<file path="src/rtl/boron_crypt_core.sv">
// Boron block-cipher engine: iterative, one round per clock, encrypt or decrypt per block.
// Define BORON_KEY_CACHE_EN to cache the last round key so repeat-key decrypts skip KEYGEN.
module boron_crypt_core #(
    parameter int KEY_BITS   = 80,
    parameter int NUM_ROUNDS = 25
) (
    input  logic                clk,
    input  logic                reset,
    input  logic                in_valid,
    output logic                in_ready,
    input  logic                in_mode,
    input  logic [KEY_BITS-1:0] in_key,
    input  logic [63:0]         in_text,
    output logic                out_valid,
    input  logic                out_ready,
    output logic [63:0]         out_text,
    output logic                busy
);
    // state  | meaning
    // IDLE   | waiting for a block
    // KEYGEN | decrypt only: run the forward schedule up to the last round key
    // ROUND  | one cipher round per cycle
    // FINAL  | last key whitening, result captured
    // DONE   | result held until the sink takes it
    localparam int CW = $clog2(NUM_ROUNDS + 1);
    localparam logic [CW-1:0] LAST_CNT = CW'(NUM_ROUNDS - 1);
    localparam logic [CW-1:0] ROUNDS_C = CW'(NUM_ROUNDS);
    localparam logic [63:0] SBOX  = 64'h2174_8FE3_DA09_B65C;
    localparam logic [63:0] ISBOX = 64'hA970_364B_D21C_8FE5;

    if (KEY_BITS != 80 && KEY_BITS != 128) begin : g_bad_key_bits
        $error("boron_crypt_core: KEY_BITS must be 80 or 128");
    end
    if (NUM_ROUNDS < 1 || NUM_ROUNDS > 31) begin : g_bad_num_rounds
        $error("boron_crypt_core: NUM_ROUNDS must be in 1..31");
    end

    typedef enum logic [2:0] {IDLE, KEYGEN, ROUND, FINAL, DONE} state_t;

    function automatic logic [63:0] enc_round(input logic [63:0] x);
        logic [63:0] y;
        logic [15:0] w0, w1, w2, w3;
        for (int i = 0; i < 16; i++) y[4*i +: 4] = SBOX[{x[4*i +: 4], 2'b00} +: 4];
        w0 = y[15:0];
        w1 = {y[30:16], y[31]};
        w2 = {y[40:32], y[47:41]};
        w3 = {y[54:48], y[63:55]};
        w1 = w1 ^ w0;
        w3 = w3 ^ w2;
        return {w2, w1, w0, w3};
    endfunction

    function automatic logic [63:0] dec_round(input logic [63:0] x);
        logic [63:0] y, z;
        logic [15:0] w0, w1, w2, w3;
        w3 = x[15:0];
        w0 = x[31:16];
        w1 = x[47:32] ^ w0;
        w2 = x[63:48];
        w3 = w3 ^ w2;
        y = {w3[8:0], w3[15:9], w2[6:0], w2[15:7], w1[0], w1[15:1], w0};
        for (int i = 0; i < 16; i++) z[4*i +: 4] = ISBOX[{y[4*i +: 4], 2'b00} +: 4];
        return z;
    endfunction

    function automatic logic [KEY_BITS-1:0] fwd_sched(input logic [KEY_BITS-1:0] k,
                                                      input logic [4:0] rc);
        logic [KEY_BITS-1:0] r;
        r = {k[KEY_BITS-14:0], k[KEY_BITS-1:KEY_BITS-13]};
        r[3:0] = SBOX[{r[3:0], 2'b00} +: 4];
        if (KEY_BITS == 128) r[7:4] = SBOX[{r[7:4], 2'b00} +: 4];
        r[19:15] = r[19:15] ^ rc;
        return r;
    endfunction

    function automatic logic [KEY_BITS-1:0] inv_sched(input logic [KEY_BITS-1:0] k,
                                                      input logic [4:0] rc);
        logic [KEY_BITS-1:0] r;
        r = k;
        r[19:15] = r[19:15] ^ rc;
        r[3:0] = ISBOX[{r[3:0], 2'b00} +: 4];
        if (KEY_BITS == 128) r[7:4] = ISBOX[{r[7:4], 2'b00} +: 4];
        return {r[12:0], r[KEY_BITS-1:13]};
    endfunction

    state_t              state_q, state_d;
    logic [CW-1:0]       cnt_q, cnt_d;
    logic [63:0]         s_q, s_d, out_q, out_d;
    logic [KEY_BITS-1:0] k_q, k_d;
    logic                mode_q, mode_d;
`ifdef BORON_KEY_CACHE_EN
    logic [KEY_BITS-1:0] mkey_q, mkey_d, cache_key_q, cache_key_d, cache_last_q, cache_last_d;
    logic                cache_vld_q, cache_vld_d, cache_hit;
    assign cache_hit = in_mode && cache_vld_q && (in_key == cache_key_q);
`endif

    always_comb begin
        state_d = state_q;
        cnt_d   = cnt_q;
        s_d     = s_q;
        k_d     = k_q;
        mode_d  = mode_q;
        out_d   = out_q;
`ifdef BORON_KEY_CACHE_EN
        mkey_d       = mkey_q;
        cache_key_d  = cache_key_q;
        cache_last_d = cache_last_q;
        cache_vld_d  = cache_vld_q;
`endif
        case (state_q)
            IDLE: begin
                if (in_valid) begin
                    s_d     = in_text;
                    k_d     = in_key;
                    mode_d  = in_mode;
                    cnt_d   = '0;
                    state_d = in_mode ? KEYGEN : ROUND;
`ifdef BORON_KEY_CACHE_EN
                    mkey_d = in_key;
                    if (cache_hit) begin
                        k_d     = cache_last_q;
                        cnt_d   = ROUNDS_C;
                        state_d = ROUND;
                    end
`endif
                end
            end
            KEYGEN: begin
                k_d   = fwd_sched(k_q, 5'(cnt_q) + 5'd1);
                cnt_d = cnt_q + 1'b1;
                if (cnt_q == LAST_CNT) begin
                    state_d = ROUND;
`ifdef BORON_KEY_CACHE_EN
                    cache_key_d  = mkey_q;
                    cache_last_d = k_d;
                    cache_vld_d  = 1'b1;
`endif
                end
            end
            ROUND: begin
                if (!mode_q) begin
                    s_d   = enc_round(s_q ^ k_q[63:0]);
                    k_d   = fwd_sched(k_q, 5'(cnt_q) + 5'd1);
                    cnt_d = cnt_q + 1'b1;
                    if (cnt_q == LAST_CNT) begin
                        state_d = FINAL;
`ifdef BORON_KEY_CACHE_EN
                        cache_key_d  = mkey_q;
                        cache_last_d = k_d;
                        cache_vld_d  = 1'b1;
`endif
                    end
                end else begin
                    // walking the schedule backwards recovers the previous round key
                    s_d   = dec_round(s_q ^ k_q[63:0]);
                    k_d   = inv_sched(k_q, 5'(cnt_q));
                    cnt_d = cnt_q - 1'b1;
                    if (cnt_q == CW'(1)) state_d = FINAL;
                end
            end
            FINAL: begin
                s_d     = s_q ^ k_q[63:0];
                out_d   = s_q ^ k_q[63:0];
                state_d = DONE;
            end
            DONE: begin
                if (out_ready) state_d = IDLE;
            end
            default: state_d = IDLE;
        endcase
    end

    always_ff @(posedge clk) begin
        if (!reset) begin
            state_q <= IDLE;
            cnt_q   <= '0;
            s_q     <= '0;
            k_q     <= '0;
            mode_q  <= 1'b0;
            out_q   <= '0;
        end else begin
            state_q <= state_d;
            cnt_q   <= cnt_d;
            s_q     <= s_d;
            k_q     <= k_d;
            mode_q  <= mode_d;
            out_q   <= out_d;
        end
    end

`ifdef BORON_KEY_CACHE_EN
    always_ff @(posedge clk) begin
        if (!reset) begin
            mkey_q       <= '0;
            cache_key_q  <= '0;
            cache_last_q <= '0;
            cache_vld_q  <= 1'b0;
        end else begin
            mkey_q       <= mkey_d;
            cache_key_q  <= cache_key_d;
            cache_last_q <= cache_last_d;
            cache_vld_q  <= cache_vld_d;
        end
    end
`endif

    assign in_ready  = (state_q == IDLE) && reset;
    assign out_valid = (state_q == DONE);
    assign busy      = (state_q != IDLE);
    assign out_text  = out_q;
endmodule
</file>
<file path="config.mk">
export PLATFORM = asap7
export DESIGN_NAME = boron_crypt_core
export DESIGN_NICKNAME = d
export VERILOG_FILES = /design/src/rtl/boron_crypt_core.sv
export SDC_FILE = /design/constraint.sdc
export NUM_CORES = 1
export LEC_CHECK = 0
export ABC_CLOCK_PERIOD_IN_PS = 510
export BUFFER_PORTS_ARGS = -buffer_cell BUFx2_ASAP7_75t_R
export CORE_MARGIN = 0.5
export CORE_UTILIZATION = 43
export CORNER = WC
export CTS_CLUSTER_DIAMETER = 15
export DETAILED_ROUTE_END_ITERATION = 8
export GPL_TIMING_DRIVEN = 0
export PLACE_DENSITY_LB_ADDON = 0.12
export SKIP_CTS_REPAIR_TIMING = 1
export SKIP_LAST_GASP = 1
export SLEW_MARGIN = 5
export SYNTH_ARGS = -nofsm -noshare
export SYNTH_HDL_FRONTEND = slang
export SYNTH_SLANG_ARGS = --single-unit
</file>
<file path="constraint.sdc">
# times in ps, capacitances in fF
create_clock -name clk -period 510 [get_ports clk]
set_input_delay 25.5 -clock clk [delete_from_list [all_inputs] [get_ports clk]]
set_output_delay 25.5 -clock clk [all_outputs]
set_load 10 [all_outputs]
</file>
### Yosys cells after proc, flatten, opt, wreduce, memory -nomap -nowiden

Cells that the tools add are included.

| operators by class | value |
|---|---|
| muxes and demuxes | 17 |
| equal/unequal tests | 11 |
| reduce and logical (&&, ||, !) cells | 9 |
| $add $sub $neg | 2 |
| divide/modulo/power cells | 0 |
| shift-type cells | 34 |
| bitwise operators | 7 |
| multiply operators | 0 |
| $lt $le $gt $ge | 0 |

Operators by type and width:

| operator | count |
|---|---|
| variable part select 64 x 7 -> 4 bit, first input constant | 34 |
| case mux 80 bit (3 select lines) | 1 |
| case mux 64 bit (3 select lines) | 1 |
| 2-to-1 mux 80 bit | 2 |
| 2-to-1 mux 64 bit | 2 |
| XOR 16 bit | 4 |
| XOR 64 bit | 1 |
| 2-to-1 mux 3 bit | 6 |
| case mux 3 bit (5 select lines) | 1 |
| case mux 5 bit (3 select lines) | 1 |
| 2-to-1 mux 5 bit | 2 |
| XOR 5 bit | 2 |
| nonzero test 3 bit | 3 |
| == test 3 x 2 -> 1 bit, second input constant | 2 |
| != test 3 bit, second input constant | 2 |
| AND reduction 2 bit | 3 |
| adder 5 x 1 -> 5 bit, second input constant | 1 |
| == test 5 x 1 -> 1 bit, second input constant | 1 |
| == test 5 bit, second input constant | 1 |
| AND reduction 5 bit | 1 |
| subtractor 5 x 1 -> 5 bit, second input constant | 1 |
| != test 2 bit, second input constant | 2 |
| == test 3 x 1 -> 1 bit, second input constant | 1 |
| == test 3 bit, second input constant | 1 |
| other kinds (4) | 4 |

| storage, ports and cells | value |
|---|---|
| bits in latches | 0 |
| ROM bits | 0 |
| bits of input ports | 149 |
| output and inout bits | 67 |
| memories | 0 |
| bits in registers | 217 |
| logic and storage cells | 86 |
| RAM bits | 0 |

### Depth between registers and ports, before layout

Gate-level depths: netlist (run 1).

| logic depth | value |
|---|---|
| word-level depth | 5 |
| depth in mapped cells | 12 |
| depth with buffers taken out | 8 |

### Worst setup path after synthesis (run 1)

OpenSTA, ideal clock, no wires.

| timing | value |
|---|---|
| path type | register to register |
| from | register state_q[1] |
| to | register (tool-made name) |
| data required time | 502.1 ps |
| setup slack | -11.2 ps |
| period minus slack after synthesis | 521.2 ps |
| stages on the path, launching flop included | 10 |
| data arrival time | 513.3 ps |
| buffers on the path | 3 |
| path through | DFFHQNx1 > BUFx6f > OR4x1 > BUFx6f > AO21x1 > AO221x1 > XNOR2x1 > OR2x2 > OA211x2 > BUFx6f |

RTL lines:

| item | RTL line | source |
|---|---|---|
| start, declared | 86 | `state_t state_q, state_d;` |
| start signal, assigned | 182 | `state_q <= state_d;` |

### Worst setup path after layout (run 1)

| timing | value |
|---|---|
| from | register k_q[0] |
| to | register s_q[32] |

| between the ends | value |
|---|---|
| longest elaborated chain between the ends | 5 |

RTL lines:

| item | RTL line | source |
|---|---|---|
| start, declared | 89 | `logic [KEY_BITS-1:0] k_q, k_d;` |
| start signal, assigned | 185 | `k_q <= k_d;` |
| XOR 64 bit | 142 | `s_d = enc_round(s_q ^ k_q[63:0]);` |
| variable part select 64 x 7 -> 4 bit | 43 | `for (int i = 0; i < 16; i++) y[4*i +: 4] = SBOX[{x[4*i +: 4], 2'b00} +: 4];` |
| XOR 16 bit | 48 | `w1 = w1 ^ w0;` |
| 2-to-1 mux 64 bit | 141 | `if (!mode_q) begin` |
| case mux 64 bit (3 select lines) | 110 | `case (state_q)` |
| end signal, assigned | 177 | `s_q <= '0;` |
| end signal, assigned | 184 | `s_q <= s_d;` |
| end, declared | 88 | `logic [63:0] s_q, s_d, out_q, out_d;` |

Every way passes these cells.
A chain may end at the register's enable or synchronous reset.

==> results of run 1 <==
[how the worst max path moves through the flow]
stage                                      end  slack (ps)
after global routing      s_q[19]$_SDFFE_PN0P_         -21
after CTS                 s_q[58]$_SDFFE_PN0P_        -105
after global placement    s_q[58]$_SDFFE_PN0P_        -102
after floorplan                           flop          -3
after detailed placement  s_q[58]$_SDFFE_PN0P_        -104
final                     s_q[32]$_SDFFE_PN0P_         -20
[registers in the layout, summed over array words and instances (netlist names), named ones only]
name and cells:
state_q 3, cnt_q 5, k_q 80, out_text 64
mode_q 1, s_q 64
[through the flow]
step                setup WS, ps  setup TNS (ps)  utilization [%]  hold slack (ps)
floorplan                  -3.41           -3.41                -             71.8
global placement            -102           -7973             46.8             98.8
detailed placement          -104           -8276             46.8             98.2
CTS                         -105           -9003             47.8            -34.9
global route               -21.1            -254             51.7             3.07
finish                     -20.1            -178             51.7             5.29
[cell type report]
cell class	count	area, um^2	share of cell area (%)
Sequential cell	225	65.9	19.8
Clock inverter	3	0.292	0.0875
Clock buffer	25	6.17	1.85
Multi-Input combinational cell	1511	180	54.0
Inverter	206	9.23	2.77
Buffer	300	24.7	7.42
Tap cell	236	6.88	2.06
Timing Repair Buffer	518	40.1	12.0
[synth_stat cells, types with 11 or more instances]
master	count	area share (%)
AOI21x1	33	1.4
AND2x2	55	1.7
OR3x1	63	2.0
DFFHQNx1	225	24
INVx1	199	3.1
OA211x2	275	12
AND4x1	11	0.40
AO221x1	90	4.7
NAND2x1	232	7.3
XNOR2x2	206	12
OR4x1	19	0.70
XOR2x2	79	4.5
OA21x2	114	4.2
AO21x1	109	3.4
OAI21x1	16	0.67
AO222x2	68	4.3
AND3x1	50	1.6
BUFx2	328	8.6
OR2x2	12	0.38
NOR2x1	29	0.91
[worst max-delay path, delay by kind of cell, from the launching register on]
family                 cells  cell delay (ps)
AO/OA/AOI/OAI              2               97
XOR/XNOR                   4              237
buffers and inverters      2               61
flip-flops                 1              120
[metal layers]
layer	share of wire, %	vias to the layer above	track usage, %
M5	3.8	8	3.90
M4	14	303	5.16
M3	49	2314	34.7
M1	-	8915	-
M2	34	13700	37.3
M6	0.086	4	0
M7	0.019	-	0
[cells by family after synthesis]
group	count (synthesis)
adder cells (fa/ha/maj)	3
flip-flops	225
XOR/XNOR	289
AND/OR/NAND/NOR	480
buffers and inverters	546
AO/OA/AOI/OAI	736
==> results.md, run 1 <==
- Non-Filler Instances: 3024
- CP Data Required Time: 627 ps
- Hold Path Cell Cnt: 5
- Most used cell, CP: XNOR2x2
- Setup ws final: -20.1 ps
- Worst setup EP type: flop
- Ys async rst share: 0%
- M2 WL: between 3000 and 4000 um
- Nets: 2927
- Grt ovf: 0
- Wire length on M4: 1430 um
- TritonCTS Buffers: 16
- Fin. max-slew vios: 0
- Synthesis Warnings: 1
- Wire length on M3: 5120 um
- CTS root buffer: BUFx8
- WL per Instance: 3.46 um
- CTS sink cnt: 225
- RR Startpoint: k_q[0]$_SDFFE_PN0P_
- Clock Skews: 14.1 ps
- CP Cell Sequence: XNOR2x2 -> BUFx3 -> BUFx3 -> XNOR2x2 -> XNOR2x2 -> XNOR2x2 -> OA211x2 -> OA211x2
- Compound-Gate Fraction of Synth Area: 31.9%
- N_diodes: 0
- Min-Delay Path Class: primary input to flop
- Max-Slew Margin vs Limit: 56.6%
- Die area: about 700 um^2
- Failing checks: setup timing
- Crit. Startpoint: k_q[0]$_SDFFE_PN0P_
- Site row count: 94
- Core ar.: 644 um^2
- Die X: roughly 26 um
- Crit Path Max Fanout: 7
- Tightest Pin Transition: 139 ps
- Simple-Gate Fraction of Synth Area: 15.4%
- Dominant synthesized flop cell: DFFHQNx1
- GP Congestion: 0.664
- CP Launch Type: flop
- Initial Util: roughly 43%
- Most frequent cells in the layout: BUFx2 (686), OA211x2 (275), NAND2x1 (227)
- Share of cells above drive strength 1: between 60% and 70%
- Crit path DAT: 647 ps
- Fin. Hold Viols: 0
- Source of the worst hold timing path: in_key[0]
- Worst skew pair latency: between 100 and 150 ps
- Vias in the first global route: 20200
- Max Freq: 1.89 GHz
- Largest family of logic cells by synthesized area: compound AO/OA/AOI/OAI gates
- Die Y: 26.5 um
- Post-DP HPWL: 7960 um
- DP Area: 301 um^2
- Fin crit period: 530 ps
- Largest net degree at the start of global routing: 21
- Gate Count Post-Synth: 2279
- Residual DRC count: 0
- Post-Route WL: 10500 um
- Detailed Route Iter0 Violations: 856
- I/O Buffers: 215
- Reg2Reg Setup Slack: -20 ps
- Adder-Cell Fraction of Synth Area: 0.141%
- CP max stage cell: DFFHQNx2
- Global-route wire length before repair: 13600 um
- Initial DRT Pass Iterations: 5
- Final instance area: between 300 and 400 um^2
- Final setup violation count: 21
- Worst flop-to-flop path endpoint: s_q[32]$_SDFFE_PN0P_
- Post-synth cell types: 40
- Worst R2R Path Depth: 8
- Status: finished with violations
- Post-Syn Area per Cell: between 0.1 and 0.15 um^2
- Worst-path clk slew: around 22 ps
- GRT Overall Usage: 16.7%
- Fill count: 3594
- Critical setup path kind: flop to flop
- Fin crit share: 104%
- Max-cap viol count: 0
- Syn Nets: between 2000 and 2500
- Maximum buffer depth of the clock tree: 3
- Vias/cell: 8.35
- Slowest stage delay, CP: 120 ps
- Post-route ant nets: 0
- P&R area growth vs syn: 19.7%
- Seq/Total Area, Yosys: 23.6%
- Io pins: 216
- Worst Hold Path EP: k_q[0]$_SDFFE_PN0P_
- Flops & latches, synth: 225
- Most common cell after layout, fill and taps aside: BUFx2
- Mapped Area: 279 um^2
- Number of H-tree levels: 1
- Inst Count DP: 2730
- Vias: ~25000
- RSZ-0062 raised after global routing: true
- TritonCTS clock tree: done
- XOR/XNOR Fraction of Synth Area: 16.7%
Power of run 1 is not shown: default switching activity piles up to over one toggle a cycle in this logic, so the estimate is an artifact.
==> run 2: changes to the inputs <==
- CORE_UTILIZATION: 43 -> 45
==> run 2 against run 1 <==
- the flow finishes with violations (hold timing, setup timing)
- sequential cell count unchanged
- fmax decreased by 1.1%
- global-route usage is 0.72 points higher
- critical path depth rose by 1
- clock-buffer cell count fell by 1
- register-to-register slack worse by 6 ps
- core utilization grew 2.8 points
- first-iteration DRC count up 0.35%
- design area fell by 0.42%
- setup slack lost 6.2 ps
- clock skew is 2.7 ps lower
- largest cell class unchanged
- highest routed layer unchanged
==> results.md, run 2 (synthesized netlist as in run 1, its figures left out) <==
- Status: finished with violations
- Failing checks: hold timing, setup timing
- Die Y: 25.9 um (-2.2%)
- Fin. Hold Viols: 1 (+1)
- Tightest Pin Transition: 125 ps (-13.5 ps)
- Fin crit period: 536 ps (+6.15 ps)
- Core ar.: 609 um^2 (-5.5%)
- Post-Route WL: 10400 um (-0.29%)
- TritonCTS clock tree: done
- Fill count: 3348 (-6.8%)
- Maximum buffer depth of the clock tree: 3 (unchanged)
- CP Data Required Time: 625 ps (-2 ps)
- TritonCTS Buffers: 16 (unchanged)
- I/O Buffers: 215 (unchanged)
- CTS root buffer: BUFx8
- CP Launch Type: flop
- Max-cap viol count: 0 (unchanged)
- N_diodes: 0 (unchanged)
- Crit path DAT: 651 ps (+4 ps)
- P&R area growth vs syn: 19.2%
- CTS sink cnt: 225 (unchanged)
- Detailed Route Iter0 Violations: 859 (+0.35%)
- Max FFs per register: 80 (unchanged)
- TNS Setup: -228 ps (-50.8 ps)
- Grt ovf: 0 (unchanged)
- RSZ-0062 raised after global routing: true
- Max Freq: 1.86 GHz (-1.1%)
- Crit Path Max Fanout: 4 (-3)
- Global-route wire length before repair: 13700 um (+0.32%)
- Fin. max-slew vios: 0 (unchanged)
- Worst-path clk slew: 22 ps (about the same)
- Largest net degree at the start of global routing: 21 (unchanged)
- Final setup violation count: 26 (+24%)
- Nets: 2935 (+0.27%)
- Most frequent cells in the layout: BUFx2 (690), OA211x2 (275), NAND2x1 (225)
- Io pins: 216 (unchanged)
- Die area: 670 um^2 (-4.3%)
- Worst R2R Path Depth: 9 (+1)
- WL per Instance: 3.50 um (+1.3%)
- Setup ws final: -26.2 ps (-6.15 ps)
- Wire length on M3: 5030 um (-1.9%)
- Initial DRT Pass Iterations: 4 (-1)
- Min Hold Slack: -0.319 ps (-5.61 ps)
- Site row count: 91 (-3.2%)
- Hold Path Cell Cnt: 5 (unchanged)
- Clock Skews: 11.4 ps (-2.67 ps)
- Number of H-tree levels: 1 (unchanged)
- Vias/cell: 8.68 (+3.9%)
- Post-DP HPWL: 7990 um (+0.45%)
- Min-Delay Path Class: primary input to flop
- Critical setup path kind: flop to flop
- Vias: 25900 (+2.4%)
- Die X: 25.9 um (-2.2%)
- GP Congestion: 0.689 (+3.8%)
- Vias in the first global route: 20300 (+0.42%)
- Max-Slew Margin vs Limit: 60.8% (+4.2 points)
- Worst setup EP type: flop
- Wire length on M4: 1450 um (+1.3%)
- Residual DRC count: 0 (unchanged)
- Place WS: -87.8 ps (+15.9 ps)
- M2 WL: 3480 um (-0.63%)
- Most common cell after layout, fill and taps aside: BUFx2
- Worst skew pair latency: 126 ps (-3 ps)
- Post-route ant nets: 0 (unchanged)
- Biggest register: k_q
- Fin crit share: 105% (+1.2 points)
- GRT Overall Usage: 17.4% (+0.72 points)
- Share of cells above drive strength 1: 62.3% (+0.79 points)
- Initial Util: 45.7% (+2.5 points)
[run 2: cell types whose count changed in the layout (fill, tap and decap cells not counted), sizes merged]
| cell | change |
|---|---|
| INV | +1 |
| BUF | +8 |
| XNOR2 | -1 |
[run 2: layout make-up]
type	instances	area (um^2)	share of cell area [%]
buffer	304	25.4	7.64
clock buffer	24	6.01	1.81
clock inverter	4	0.350	0.105
inverter	206	9.23	2.78
multi-input combinational	1510	180	54.2
sequential	225	66.1	19.9
tap	182	5.31	1.60
timing repair buffer	523	39.7	12.0
[run 2: worst paths after layout]
kind                            slack [ps]                  from                   end
worst max register to register         -26  k_q[49]$_SDFFE_PN0P_  s_q[57]$_SDFFE_PN0P_
worst min register to register         116  s_q[18]$_SDFFE_PN0P_  s_q[18]$_SDFFE_PN0P_
worst max-delay path                   -26  k_q[49]$_SDFFE_PN0P_  s_q[57]$_SDFFE_PN0P_
worst min-delay path                  -0.3             in_key[3]   k_q[3]$_SDFFE_PN0P_
[run 2: critical path, stage by stage (launching register included)]
cell      delay, ps
DFFHQNx1         98
XNOR2x2          75
XNOR2x2          55
BUFx3            32
BUFx3            26
NAND2x1          11
OA211x2          52
OA21x2           43
OR4x1            67
OA211x2          62
[run 2: per-layer routing]
metal	GRT usage (%)	up-vias	part of all wire, %
M7	0.300	-	0.41
M6	0.0663	12	0.21
M5	4.09	20	3.9
M4	5.61	382	14
M3	35.7	2522	48
M2	39.0	14000	33
M1	-	8931	-
[run 2: through the flow]
step                      utilization, %  instance area (um^2)  instances
after floorplan                        -                   279       2279
after detailed placement            49.2                   300       2676
final                               54.5                   332       2978
after global routing                54.5                   332       2978
after CTS                           50.2                   306       2704
after global placement              49.2                   300       2676
Power of run 2 is left out for the same reason.
==> run 3: changes to the inputs <==
- CORE_ASPECT_RATIO: default -> 1.2
==> run 3 against run 2 <==
- worst hold slack better by 2.8 ps
- sequential share of layout area hardly changed
- clock skew is 3.5 ps higher
- clock-buffer cell count is 4 lower
- largest cell class unchanged
- first-iteration DRC count is 7.5% lower
- final cell count hardly changed
- critical path depth is 2 lower
- the flow finishes with violations (setup timing)
- wire length is 2.5% lower
- non-clock buffer count is 19 lower
- sequential cell count stayed put
- fmax is 2.2% lower
==> results.md, run 3 (synthesized netlist as in run 1, its figures left out) <==
- Fin crit share: 107% (+2.3 points)
- Status: finished with violations
- Detailed Route Iter0 Violations: 795 (-7.5%)
- Tightest Pin Transition: 131 ps (+5.27 ps)
- Critical setup path kind: flop to flop
- CTS root buffer: BUFx8
- Vias/cell: 8.43 (-2.9%)
- Site row count: 100 (+9.9%)
- GP Congestion: 0.679 (-1.6%)
- Largest net degree at the start of global routing: 23 (+9.5%)
- TritonCTS clock tree: done
- Fin. Hold Viols: 0 (-1)
- Worst-path clk slew: 23 ps (about the same)
- Min-Delay Path Class: primary input to flop
- TritonCTS Buffers: 16 (unchanged)
- CP Data Required Time: 627 ps (+2 ps)
- Worst skew pair latency: 132 ps (+6 ps)
- Failing checks: setup timing
- Clock Skews: 14.9 ps (+3.51 ps)
- N_diodes: 0 (unchanged)
- Fin. max-slew vios: 0 (unchanged)
- Most common cell after layout, fill and taps aside: BUFx2
- Residual DRC count: 0 (unchanged)
- Io pins: 216 (unchanged)
- CP Launch Type: flop
- Nets: 2915 (-0.68%)
- M2 WL: 3330 um (-4.5%)
- Vias in the first global route: 20200 (-0.064%)
- Maximum buffer depth of the clock tree: 3 (unchanged)
- Initial Util: 45.6% (-0.14 points)
- Setup ws final: -38.1 ps (-11.8 ps)
- Global-route wire length before repair: 13400 um (-1.9%)
- Die X: 23.7 um (-8.4%)
- Vias: 25100 (-3.0%)
- Final setup violation count: 30 (+15%)
- Share of cells above drive strength 1: 61.1% (-1.2 points)
- Most frequent cells in the layout: BUFx2 (680), OA211x2 (275), NAND2x1 (228)
- Grt ovf: 0 (unchanged)
- Max FFs per register: 80 (unchanged)
- Max Freq: 1.82 GHz (-2.2%)
- Die Y: 28.3 um (+9.2%)
- CTS sink cnt: 225 (unchanged)
- Post-route ant nets: 0 (unchanged)
- Crit Path Max Fanout: 5 (+1)
- Die area: 670 um^2 (about the same)
- Crit path DAT: 665 ps (+14 ps)
- Max-cap viol count: 0 (unchanged)
- Highest metal used: M7
- I/O Buffers: 215 (unchanged)
- Fin crit period: 548 ps (+11.8 ps)
- Max-Slew Margin vs Limit: 59.2% (-1.6 points)
- Biggest register: k_q
- Initial DRT Pass Iterations: 6 (+2)
- Finished Core Util: 54.2% (-0.31 points)
- Number of H-tree levels: 1 (unchanged)
- Core ar.: 611 um^2 (+0.31%)
- P&R area growth vs syn: 18.9%
- RSZ-0062 raised after global routing: true
- GRT Overall Usage: 17.2% (-0.20 points)
- Wire length on M3: 4930 um (-1.9%)
- Post-Route WL: 10200 um (-2.5%)
- Post-DP HPWL: 7890 um (-1.3%)
- Wire length on M4: 1280 um (-12%)
- Worst setup EP type: flop
- WL per Instance: 3.42 um (-2.4%)
==> run 3: changes by cell type in the layout (fill, tap and decap cells not counted), moves of 4 or more <==
| cell | previous run | this run |
|---|---|---|
| DFFHQNx1 | 192 | 211 |
| DFFHQNx2 | 33 | 14 |
| BUFx2 | 690 | 680 |
| BUFx3 | 83 | 75 |
| BUFx4f | 24 | 19 |
| AO21x1 | 103 | 107 |
| AO21x2 | 6 | 2 |
==> run 3: worst paths after layout <==
path	from	endpoint	slack [ps]	depth (start not counted)
worst min-delay path	in_key[9]	k_q[9]$_SDFFE_PN0P_	3	4
worst max register to register	k_q[1]$_SDFFE_PN0P_	s_q[57]$_SDFFE_PN0P_	-38	7
worst max-delay path	k_q[1]$_SDFFE_PN0P_	s_q[57]$_SDFFE_PN0P_	-38	7
worst min register to register	s_q[18]$_SDFFE_PN0P_	s_q[18]$_SDFFE_PN0P_	98	1
==> run 3: worst max-delay path: stages, from the launching register on <==
cell      delay [ps]
DFFHQNx1         105
XOR2x2            84
XNOR2x2           73
OR2x2             44
OA211x2           54
OA21x2            42
OR4x1             64
OA211x2           61
==> run 3: area by class of cell <==
class	count	area [um^2]
flip-flops and latches	225	65.8
well taps	200	5.83
clock buffers	20	5.72
fillers	3332	280
inverters	206	9.24
repair buffers	498	37.6
plain buffers	310	26.1
multi-input cells	1509	180
clock inverters	8	1.27
==> run 3: stage by stage <==
step	TNS, ps	cells	worst slack, ps	instance area [um^2]	hold WS, ps
global placement	-7211	2694	-83.7	300	98.6
finish	-314	2976	-38.1	331	2.52
CTS	-9022	2722	-91.5	307	-43.2
global route	-487	2976	-35.0	331	0.452
detailed placement	-7361	2694	-82.0	300	98.5
floorplan	-3.41	2279	-3.41	279	71.8
==> run 3: per-layer routing <==
metal | up-vias | track usage [%]
M5 | 8 | 7.57
M2 | 13600 | 36.9
M7 | - | 0.467
M6 | 8 | 0
M4 | 331 | 4.71
M1 | 8893 | -
M3 | 2231 | 34.8
Power of run 3 is left out for the same reason.
